--- src/rtl/full_adder_pkg.sv ---
// Shared constants for the ALU adder hierarchy.
package full_adder_pkg;

  // Widest operand any adder in the hierarchy is built for.
  localparam int ADDER_MAX_WIDTH = 64;

  // Value loaded into single-bit flag registers on reset.
  localparam logic FLAG_RST_VAL = 1'b0;

endpackage : full_adder_pkg

--- src/rtl/full_adder_fa_cell.sv ---
// One-bit full adder cell; the ripple chain in full_adder is built from these.
module fa_cell (
  input  logic a,
  input  logic b,
  input  logic c_in,
  output logic sum,
  output logic c_out
);

  // Sum is the parity of the three inputs; carry is their majority.
  assign sum   = a ^ b ^ c_in;
  assign c_out = (a & b) | (a & c_in) | (b & c_in);

endmodule : fa_cell

--- src/rtl/full_adder.sv ---
// WIDTH-bit ripple-carry adder with a combinational result and a registered
// copy carrying carry-out and two's-complement overflow flags.
module full_adder #(
  parameter int WIDTH = 1
) (
  input  logic             clk,
  input  logic             rst,
  input  logic [WIDTH-1:0] a,
  input  logic [WIDTH-1:0] b,
  input  logic             c_in,
  input  logic             en,
  output logic [WIDTH-1:0] sum,
  output logic             c_out,
  output logic [WIDTH-1:0] sum_q,
  output logic             c_out_q,
  output logic             ovf_q
);

  import full_adder_pkg::*;

  if (WIDTH < 1 || WIDTH > ADDER_MAX_WIDTH) begin : g_bad_width
    $error("full_adder: WIDTH %0d outside 1..%0d", WIDTH, ADDER_MAX_WIDTH);
  end

  // c[i] is the carry into bit i; c[WIDTH] is the carry out of the MSB.
  logic [WIDTH:0]   c;
  logic [WIDTH-1:0] s;
  logic             ovf;

  assign c[0] = c_in;

  for (genvar i = 0; i < WIDTH; i++) begin : g_cell
    fa_cell u_cell (
      .a     (a[i]),
      .b     (b[i]),
      .c_in  (c[i]),
      .sum   (s[i]),
      .c_out (c[i+1])
    );
  end

  assign sum   = s;
  assign c_out = c[WIDTH];
  // Carries into and out of the sign bit disagree exactly on signed overflow.
  // For WIDTH=1 the carry into the sign bit is c_in itself.
  assign ovf   = c[WIDTH] ^ c[WIDTH-1];

  // Capture the result when enabled; reset clears everything asynchronously.
  always_ff @(posedge clk or posedge rst) begin
    if (rst) begin
      sum_q   <= '0;
      c_out_q <= FLAG_RST_VAL;
      ovf_q   <= FLAG_RST_VAL;
    end else if (en) begin
      sum_q   <= sum;
      c_out_q <= c_out;
      ovf_q   <= ovf;
    end
  end

endmodule : full_adder

--- config.mk ---
export PLATFORM = ihp-sg13g2
export DESIGN_NAME = full_adder
export DESIGN_NICKNAME = d
export VERILOG_FILES = /design/src/rtl/full_adder_pkg.sv /design/src/rtl/full_adder_fa_cell.sv /design/src/rtl/full_adder.sv
export SDC_FILE = /design/constraint.sdc
export NUM_CORES = 1
export LEC_CHECK = 0
export BUFFER_PORTS_ARGS = -buffer_cell sg13g2_buf_2
export CAP_MARGIN = 10
export CORE_AREA = 18 18 81 84
export DETAILED_ROUTE_END_ITERATION = 10
export DIE_AREA = 0 0 99 102
export PLACE_DENSITY_LB_ADDON = 0.05
export RECOVER_POWER = 25
export SLEW_MARGIN = 30
export SYNTH_ARGS = -nofsm -noshare
export SYNTH_HDL_FRONTEND = slang
export SYNTH_SLANG_ARGS = --single-unit
--- constraint.sdc ---
create_clock -name clk -period 1 [get_ports clk]
set_input_delay 0.2 -clock clk [delete_from_list [all_inputs] [get_ports clk]]
set_output_delay 0.2 -clock clk [all_outputs]
set_load 0.1 [all_outputs]
# After elaboration in Yosys (flattened, before gate mapping)
# Index checks and enable logic that the tools add are counted.
# W data, S select, Z words.
[op_classes] addsub=0 muxes=0 bitwise_logic=8 div_mod_pow=0 eq_ne=0 multipliers=0 reduce_logical=0 shifts=0 magnitude_cmp=0
[ops] op="$and A1 B1 Y1" n=3
[ops] op="$xor A1 B1 Y1" n=3
[ops] op="$or A1 B1 Y1" n=2
[totals] n_memories=0 ff_bits=3 romBits=0 wordCells=11 mem_bits_rw=0 latch_bits=0 inputBits=6 output_inout_bits=5

# Logic depth before layout (Yosys ltp)
# Gate-level depths: netlist of run 1.
[depth] word_depth=4 mapped_depth=3 ltp_nobuf=3

# Modules after synthesis
# From an unflattened synthesis of run 1, not the netlist that was laid out.
[hier_totals] hier_cells=14 hier_area_um2=274.0
[by_module_without_submodules] module="full_adder" area_each_um2=221.4 cells_each=9 instances=1 seq_area_each_um2=147.0
[by_module_without_submodules] module="fa_cell" area_each_um2=52.6 cells_each=5 instances=1 seq_area_each_um2=0.0

# Least setup slack after synthesis of run 1
# No wires, ideal clock.
[synth_path] path_kind="input -> register" from="input c_in" to="register sum_q" n_path_buf=0 arrival_time_ps=1166 slack_ps=-294 stages=3 setup_time_ps=129 required_ps=871 path_cell_list="xnor2_1 > xnor2_1 > mux2_1"
[synth_via] elab_chain_len=1
[synth_lines] element="from (decl)" line_no="full_adder.sv:10" source="input logic c_in,"
[synth_lines] element="$xor A1 B1 Y1" line_no="full_adder_fa_cell.sv:11" source="assign sum = a ^ b ^ c_in;"
[synth_lines] element="net sum" line_no="full_adder.sv:12" source="output logic [WIDTH-1:0] sum,"
[synth_lines] element="to (signal assigned)" line_no="full_adder.sv:55" source="sum_q <= sum;"
[synth_lines] element="to (decl)" line_no="full_adder.sv:14" source="output logic [WIDTH-1:0] sum_q,"
# The timed path passes the listed nets, and every way through them passes these cells.
# A chain may end at the register's enable or synchronous reset.

# Worst setup path in the final report of run 1
[layout_path] from="input c_in" to="output sum"
[layout_via] elab_chain_len=1
[layout_lines] element="$xor A1 B1 Y1" line_no="full_adder_fa_cell.sv:11"
[layout_lines] element="to (decl)" line_no="full_adder.sv:12"
# Every way passes these cells.

==> results of run 1 <==
==> cells by family (layout without fill, tap and decap cells) <==
| group | after synthesis | count (layout) | synth area share |
|---|---|---|---|
| muxes | 2 | 2 | 0.127 |
| and+or+nand+nor | 5 | 5 | 0.134 |
| AOI/OAI and AO/OA | 3 | 3 | 0.102 |
| buffers and inverters | 1 | 16 | 0.0191 |
| DFF | 3 | 3 | 0.516 |
| xor gates and xnor gates | 2 | 2 | 0.102 |
==> through the flow <==
stage | hold slack, ns | utilization | TNS (ns) | instance area [sq um]
finish | 0.231 | 0.108 | 0 | 434
CTS | 0.231 | 0.106 | 0 | 426
floorplan | 0.272 | - | -0.435 | 288
detailed placement | 0.296 | 0.0982 | 0 | 394
global placement | 0.296 | 0.0982 | 0 | 394
global route | 0.237 | 0.108 | 0 | 434
==> worst max path at each step <==
stage	end	slack, ns	cells past startpoint
floorplan	sum_q	-0.29	3
global placement	sum	0.09	4
detailed placement	sum	0.07	4
CTS	sum	0.06	4
global route	sum	0.06	4
finish	sum	0.11	4
==> cells in the final DEF, fill, tap and decap left out <==
cell | synthesis | layout
nor2_1 | 4 | 3
a21oi_1 | 2 | 2
buf_8 | 0 | 1
buf_2 | 0 | 12
xnor2_1 | 2 | 2
inv_1 | 1 | 2
dfrbpq_1 | 3 | 3
a22oi_1 | 1 | 1
buf_1 | 0 | 1
nor2b_1 | 1 | 1
nor2_2 | 0 | 1
mux2_1 | 2 | 2
==> layer usage <==
metal | vias up | track usage | part of all wire
Metal5 | - | 0 | 0
Metal4 | 0 | 0 | 0
Metal3 | 0 | 0.0204 | 0.42
Metal2 | 51 | 0.0381 | 0.58
Metal1 | 85 | - | -
==> power by group through the flow <==
stage                     sequential (mW)  clock, mW  combinational (mW)
final                               0.185      0.101               0.156
after global routing                0.188      0.116               0.166
after CTS                           0.186      0.105               0.157
after detailed placement            0.187          0               0.157
after global placement              0.187          0               0.157
after floorplan                     0.244          0              0.0531
==> state kept, by name, indices dropped and copies added (netlist names) <==
name and count:
c_out_q 1, ovf_q 1, sum_q 1
==> area by class of cell <==
class	count	area [sq um]
clock buffers	3	27.2
clock inverters	1	5.44
fillers	313	3580
inverters	1	5.44
multi-input cells	12	136
flip-flops and latches	3	147
repair buffers	11	112
==> impl_metrics.py, run 1 <==
metrics = {
    "sta": {
        "fin_skew_ns": 0,
        "maxSlewViolCount": 0,
        "worst_slew_pin_slew_ns": 0.215,
        "setup_violations": 0,
        "period_share": 0.886,
        "setup_ws_ns": 0.114,
        "rsz0062_at_grt": "no",
        "max_slew_margin": 0.914,
        "hold_violations": 0,
        "min_period_ns": 0.886,
        "drv_fanout": 0,
        "fmax_ghz": 1.13,
    },
    "floorplan": {
        "rows": 17,
        "fp.dieH_um": 102,
        "nWellTaps": 0,
        "core_area_sq_um": 4010,
        "die-area_sq_um": 10100,
        "ios": 11,
        "dieWidth_um": 99,
        "start_util": 0.0710,
    },
    "setup_path": {
        "crit_fanout": 5,
        "crit_required_ns": 0.80,
        "crit_arrival_ns": 0.69,
        "r2r_setup_slack_ns": 0.60,
        "cp_slowest_cell": "xnor2_1",
        "worst_r2r_path_depth": 1,
        "crit_type": "in -> out",
        "crit_top_cell": "xnor2_1",
        "crit_path_start_kind": "input pin",
        "path_cells": "buf_2 -> xnor2_1 -> xnor2_1 -> buf_8",
        "timing.critical_path.buf_inv": 2,
        "crit_family": "XOR/XNOR gates",
        "startpoint": "c_in",
        "r2r_end": "c_out_q",
        "worstSetupEndpointType": "output port",
        "reg2reg_from": "c_out_q",
        "critPathMaxStageDelay_ns": 0.15,
    },
    "synth": {
        "synth-warning-count": 1,
        "synth.cell_area_sq_um": 285,
        "synth_common_cells": "4 x nor2_1, 3 x dfrbpq_1, 2 x a21oi_1, 2 x mux2_1, 2 x xnor2_1",
        "synth_area_leaders": "dfrbpq_1 52%, mux2_1 13%, nor2_1 10%",
        "synth_seq_area_share": 0.516,
        "synth-seq-cells": 3,
        "syn_inst": 16,
        "synth_cell_types": 8,
        "synth.net_count": 22,
        "synth_flop_cell": "dfrbpq_1",
        "yosysMostFrequentCell": "nor2_1",
        "yosysTopAreaCell": "dfrbpq_1",
        "synthDominantCellAreaShare": 0.516,
        "synth.avg_cell_area_sq_um": 17.8,
    },
    "power": {
        "switching_share": 0.357,
        "p_per_area_nw_per_um2": 1020,
        "switchingPower_mw": 0.158,
        "sequentialPowerShare": 0.419,
        "comb_power_share": 0.352,
        "p_total_mw": 0.443,
        "p_int_mw": 0.285,
        "clkPwrFrac": 0.229,
        "p_leak_nw": 223,
        "vdd_drop_max_mv": 1.18,
    },
    "drt": {
        "avgViaCountPerCell": 4.39,
        "metal3WireLength_um": 333,
        "route.metal4.wl_um": 0,
        "wl_metal2_um": 466,
        "vias": 136,
        "drtPass1Iterations": 2,
        "postRouteWirelength_um": 799,
        "drtIter0Drc": 4,
        "drc_errors": 0,
        "routedWlPerCell_um": 25.8,
        "final_antenna_net_count": 0,
    },
    "final_layout": {
        "layout-drive-gt1-share": 0.452,
        "instances_no_fill": 31,
        "num_antenna_cells": 0,
        "final_nets": 38,
        "area_growth_pct": 52.2,
    },
    "global_routing": {
        "grt_pass1_vias": 170,
        "grt_antenna_before_repair": 0,
        "grt_start_max_net_pins": 6,
        "grtUsageTotal": 0.0142,
        "grt_pass1_wl_mm": 1.30,
        "gr-total-overflow": 0,
    },
    "clock_network": {
        "cts_made_buffers": 3,
        "cts_setup_buffers": 0,
        "insertion_delay_ns": 0.13,
        "clk_path_buf_depth": 2,
        "cts_resized": 0,
        "holdBufCountCts": 0,
        "cts_root_buffer": "buf_2",
        "clock-sinks": 3,
        "tritoncts": "built",
        "clk_pin_slew_worst_paths_ns": 0.03,
        "htreeDepth": 1,
    },
    "placement": {
        "placed_cells": 26,
        "portBuffers": 10,
        "gp_congestion": 0.470,
        "hpwlAfterDp_um": 679,
        "place_ws_ns": 0.0708,
    },
    "hold_path": {
        "whs_path_depth": 2,
        "hold_path.startpoint": "en",
        "hp-class": "in -> reg",
        "min_to": "ovf_q",
    },
    "flow_run": {
        "cap_violations": 0,
    },
    "status": {
        "outcome": "complete, no violations",
    },
}
Power figures use the tool's default switching activity.
==> run 2, diff against run 1 <==
- CELL_PAD_IN_SITES_DETAIL_PLACEMENT: default -> 0
- CELL_PAD_IN_SITES_GLOBAL_PLACEMENT: default -> 1
==> run 2 against run 1 <==
Compared with the run above: die area unchanged; wire length shrank 0.13%; non-clock buffer count up 2; sequential cell count unchanged; cell count increased by 6.5%; clock power hardly changed; setup slack got worse by 0.010 ns; global-route usage hardly changed; total power grew 4.3%; largest cell class is now buffers; sequential power is essentially flat; highest routed layer unchanged; critical path depth stayed put.
==> impl_metrics.py, run 2 (same netlist as run 1, synthesis figures left out) <==
metrics = {
    "clock_network": {
        "clk_path_buf_depth": 2,
        "insertion_delay_ns": 0.14,
        "cts_root_buffer": "buf_2",
        "htreeDepth": 1,
        "holdBufCountCts": 0,
        "cts_made_buffers": 3,
        "tritoncts": "built",
        "clock-sinks": 3,
        "cts_setup_buffers": 0,
        "cts_resized": 0,
        "clk_pin_slew_worst_paths_ns": 0.03,
    },
    "sta": {
        "setup_violations": 0,
        "max_slew_margin": 0.913,
        "maxSlewViolCount": 0,
        "period_share": 0.897,
        "fin_skew_ns": 0,
        "min_period_ns": 0.897,
        "hold_violations": 0,
        "drv_fanout": 0,
        "fmax_ghz": 1.12,
        "worst_slew_pin_slew_ns": 0.217,
        "rsz0062_at_grt": "no",
    },
    "drt": {
        "routedWlPerCell_um": 24.2,
        "drtIter0Drc": 2,
        "avgViaCountPerCell": 4.61,
        "drtPass1Iterations": 2,
        "vias": 152,
        "final_antenna_net_count": 0,
        "drc_errors": 0,
        "postRouteWirelength_um": 798,
    },
    "global_routing": {
        "gr-total-overflow": 0,
        "grt_antenna_before_repair": 0,
        "grt_pass1_vias": 195,
        "grtUsageTotal": 0.0139,
        "grt_pass1_wl_mm": 1.30,
        "grt_start_max_net_pins": 5,
    },
    "setup_path": {
        "crit_top_cell": "xnor2_1",
        "cp_slowest_cell": "xnor2_1",
        "crit_path_start_kind": "input pin",
        "crit_required_ns": 0.80,
        "crit_fanout": 2,
        "timing.critical_path.buf_inv": 2,
        "critPathMaxStageDelay_ns": 0.20,
        "crit_type": "in -> out",
        "path_cells": "buf_2 -> xnor2_1 -> xnor2_1 -> buf_16",
        "crit_family": "XOR/XNOR gates",
        "worstSetupEndpointType": "output port",
        "crit_arrival_ns": 0.70,
    },
    "power": {
        "vdd_drop_max_mv": 0.909,
        "p_int_mw": 0.301,
        "p_per_area_nw_per_um2": 953,
        "comb_power_share": 0.381,
        "p_total_mw": 0.462,
        "clkPwrFrac": 0.217,
        "p_leak_nw": 220,
        "sequentialPowerShare": 0.402,
        "switching_share": 0.348,
        "switchingPower_mw": 0.161,
    },
    "flow_run": {
        "cap_violations": 0,
    },
    "final_layout": {
        "postLayoutCoreUtil": 0.121,
        "mostFrequentLayoutCells": "11 x buf_2, 3 x nor2_1, 3 x dfrbpq_1, 3 x buf_1",
        "area_growth_pct": 70.1,
        "layout_commonest_cell": "buf_2",
        "final_nets": 40,
        "layout-drive-gt1-share": 0.424,
        "reg.largest.list": "c_out_q x1, ovf_q x1, sum_q x1",
        "num_antenna_cells": 0,
    },
    "floorplan": {
        "fp.dieH_um": 102,
        "start_util": 0.0710,
        "dieWidth_um": 99,
        "core_area_sq_um": 4010,
        "ios": 11,
        "die-area_sq_um": 10100,
        "rows": 17,
        "nWellTaps": 0,
    },
    "hold_path": {
        "hp-class": "in -> reg",
    },
    "placement": {
        "hpwlAfterDp_um": 684,
        "gp_congestion": 0.480,
        "portBuffers": 10,
    },
    "status": {
        "outcome": "complete, no violations",
    },
}
-- run 2: cell count changes in the layout (fill, tap and decap cells not counted) --
cell / delta
buf_2: -1
buf_1: +2
buf_16: +1
-- run 2: power groups by stage --
stage / Clock [mW] / Sequential, mW / Combinational (mW)
CTS: 0.104 / 0.186 / 0.179
global route: 0.113 / 0.187 / 0.187
detailed placement: 0 / 0.187 / 0.179
finish: 0.100 / 0.186 / 0.176
global placement: 0 / 0.187 / 0.179
floorplan: 0 / 0.244 / 0.0531
-- run 2: path summary, 6_finish.rpt --
path / endpoint / from / slack (ns) / cells after the start
worst min register to register: ovf_q / ovf_q / 0.31 / 2
worst min-delay path: ovf_q / en / 0.24 / 2
worst max register to register: c_out_q / c_out_q / 0.60 / 1
min in group asynchronous: c_out_q / rst / 0.32 / 2
max in group asynchronous: sum_q / rst / 0.66 / 2
worst max-delay path: sum / c_in / 0.10 / 4
-- run 2: layer usage --
layer / track usage / vias to the layer above / routed length [um]
Metal1: - / 89 / -
Metal2: 0.0315 / 63 / 405
Metal3: 0.0245 / 0 / 393
Metal4: 0 / 0 / 0
Metal5: 0 / - / 0
-- run 2: through the flow --
step	hold slack, ns	TNS [ns]	worst slack, ns	std cells	cell area, sq um
after global routing	0.251	0	0.0532	33	484
after detailed placement	0.303	0	0.101	29	452
after CTS	0.235	0	0.0921	33	484
final	0.236	0	0.103	33	484
after floorplan	0.272	-0.435	-0.294	16	288
after global placement	0.295	0	0.0729	29	452
-- run 2: cell type report --
| class | instances | area, sq um |
|---|---|---|
| fillers | 319 | 3530 |
| repair buffers | 13 | 163 |
| flip-flops and latches | 3 | 147 |
| multi-input cells | 12 | 136 |
| clock buffers | 3 | 27.2 |
| clock inverters | 1 | 5.44 |
| inverters | 1 | 5.44 |
==> run 3, diff against run 2 <==
- BUFFER_PORTS_ARGS: -buffer_cell sg13g2_buf_2 -> default
- DONT_BUFFER_PORTS: default -> 1
- SETUP_SLACK_MARGIN: default -> 0.02
==> run 3 against run 2 <==
Compared with the run above: wire length shrank 2.3%; critical path depth shrank 1; die area is the same; critical endpoint unchanged; cell count shrank 24%; combinational power shrank 21%; non-clock buffer count shrank 8; clock power is essentially flat; final area shrank 22%.
==> impl_metrics.py, run 3 (same netlist as run 1, synthesis figures left out) <==
metrics = {
    "floorplan": {
        "rows": 17,
        "die-area_sq_um": 10100,
        "core_area_sq_um": 4010,
        "ios": 11,
        "start_util": 0.0710,
        "fp.dieH_um": 102,
        "nWellTaps": 0,
        "dieWidth_um": 99,
    },
    "final_layout": {
        "fillers": 312,
        "final_nets": 32,
        "layout-drive-gt1-share": 0.360,
        "area_growth_pct": 32.5,
        "design_area_sq_um": 377,
        "postLayoutCoreUtil": 0.0941,
        "reg.largest.list": "c_out_q x1, ovf_q x1, sum_q x1",
        "mostFrequentLayoutCells": "6 x buf_2, 3 x nor2_1, 3 x dfrbpq_1",
        "layout_commonest_cell": "buf_2",
        "num_antenna_cells": 0,
    },
    "flow_run": {
        "cap_violations": 0,
    },
    "power": {
        "sequentialPowerShare": 0.439,
        "switching_share": 0.352,
        "p_leak_nw": 227,
        "p_per_area_nw_per_um2": 1120,
        "switchingPower_mw": 0.149,
        "p_total_mw": 0.423,
        "clkPwrFrac": 0.232,
        "vdd_drop_max_mv": 1.47,
        "p_int_mw": 0.274,
        "comb_power_share": 0.329,
    },
    "sta": {
        "drv_fanout": 0,
        "hold_violations": 0,
        "period_share": 0.817,
        "max_slew_margin": 0.913,
        "setup_violations": 0,
        "fin_skew_ns": 0,
        "fmax_ghz": 1.22,
        "finalSetupTns_ns": 0,
        "maxSlewViolCount": 0,
        "rsz0062_at_grt": "no",
        "min_period_ns": 0.817,
        "worst_slew_pin_slew_ns": 0.218,
        "whs_ns": 0.137,
    },
    "setup_path": {
        "crit_type": "in -> out",
        "crit_fanout": 5,
        "crit_path_start_kind": "input pin",
        "reg2reg_from": "c_out_q",
        "r2r_end": "c_out_q",
        "worstSetupEndpointType": "output port",
        "crit_top_cell": "xnor2_1",
        "crit_arrival_ns": 0.62,
        "path_cells": "xnor2_1 -> xnor2_1 -> buf_4",
        "r2r_setup_slack_ns": 0.60,
        "crit_required_ns": 0.80,
        "timing.critical_path.buf_inv": 1,
        "worst_r2r_path_depth": 1,
        "cp_slowest_cell": "buf_4",
        "crit_family": "XOR/XNOR gates",
        "critPathMaxStageDelay_ns": 0.21,
    },
    "drt": {
        "avgViaCountPerCell": 5.08,
        "wl_metal2_um": 408,
        "drtPass1Iterations": 2,
        "vias": 127,
        "postRouteWirelength_um": 780,
        "final_antenna_net_count": 0,
        "routedWlPerCell_um": 31.2,
        "route.metal4.wl_um": 0,
        "drtIter0Drc": 5,
        "drc_errors": 0,
        "metal3WireLength_um": 371,
    },
    "hold_path": {
        "min_to": "ovf_q",
        "whs_path_depth": 1,
        "hp-class": "in -> reg",
        "hold_path.startpoint": "en",
    },
    "clock_network": {
        "clk_pin_slew_worst_paths_ns": 0.03,
        "holdBufCountCts": 0,
        "insertion_delay_ns": 0.13,
        "clock-sinks": 3,
        "htreeDepth": 1,
        "cts_made_buffers": 3,
        "cts_setup_buffers": 0,
        "clk_path_buf_depth": 2,
        "cts_root_buffer": "buf_2",
        "cts_resized": 0,
        "tritoncts": "built",
    },
    "status": {
        "outcome": "complete, no violations",
    },
    "placement": {
        "portBuffers": 0,
        "placed_area_sq_um": 345,
        "hpwlAfterDp_um": 686,
        "gp_congestion": 0.488,
    },
    "global_routing": {
        "grtUsageTotal": 0.0125,
        "gr-total-overflow": 0,
        "grt_pass1_vias": 146,
        "grt_antenna_before_repair": 0,
        "grt_start_max_net_pins": 6,
        "grt_pass1_wl_mm": 1.09,
    },
}
[run 3: cell count changes in the layout (fill, tap and decap cells not counted), sizes merged]
cell	previous run	this run
buf	16	8
[run 3: worst max-delay path by stage]
stage | startpoint | endpoint | cells after the start
2_1_floorplan | c_in | sum_q | 3
3_3_place_gp | c_in | sum | 3
3_5_place_dp | c_in | sum | 3
4_1_cts | c_in | sum | 3
5_1_grt | c_in | sum | 3
6_report | c_in | sum | 3
[run 3: layout make-up]
class                           instances  area (sq um)  share of cell area
Inverter                                1          5.44              0.0144
Clock inverter                          1          5.44              0.0144
Multi-Input combinational cell         12           136               0.361
Timing Repair Buffer                    5          56.2               0.149
Clock buffer                            3          27.2              0.0721
Sequential cell                         3           147               0.389
[run 3: per-stage QoR]
stage | std cells | setup WS, ns
after global placement | 21 | 0.145
final | 25 | 0.183
after detailed placement | 21 | 0.163
after CTS | 25 | 0.160
after floorplan | 16 | -0.294
after global routing | 25 | 0.134
[run 3: routing by layer]
metal,GRT usage,share of wire,vias up
Metal1,-,-,73
Metal2,0.0282,0.52,54
Metal3,0.0223,0.48,0
Metal4,0,0,0
Metal5,0,0,-
[run 3: power by group through the flow]
| stage | combinational, mW | clock, mW | sequential [mW] |
|---|---|---|---|
| 5_1_grt | 0.146 | 0.108 | 0.187 |
| 6_report | 0.139 | 0.0983 | 0.186 |
| 4_1_cts | 0.142 | 0.103 | 0.186 |
| 3_5_place_dp | 0.141 | 0 | 0.187 |
| 3_3_place_gp | 0.142 | 0 | 0.187 |
| 2_1_floorplan | 0.0531 | 0 | 0.244 |
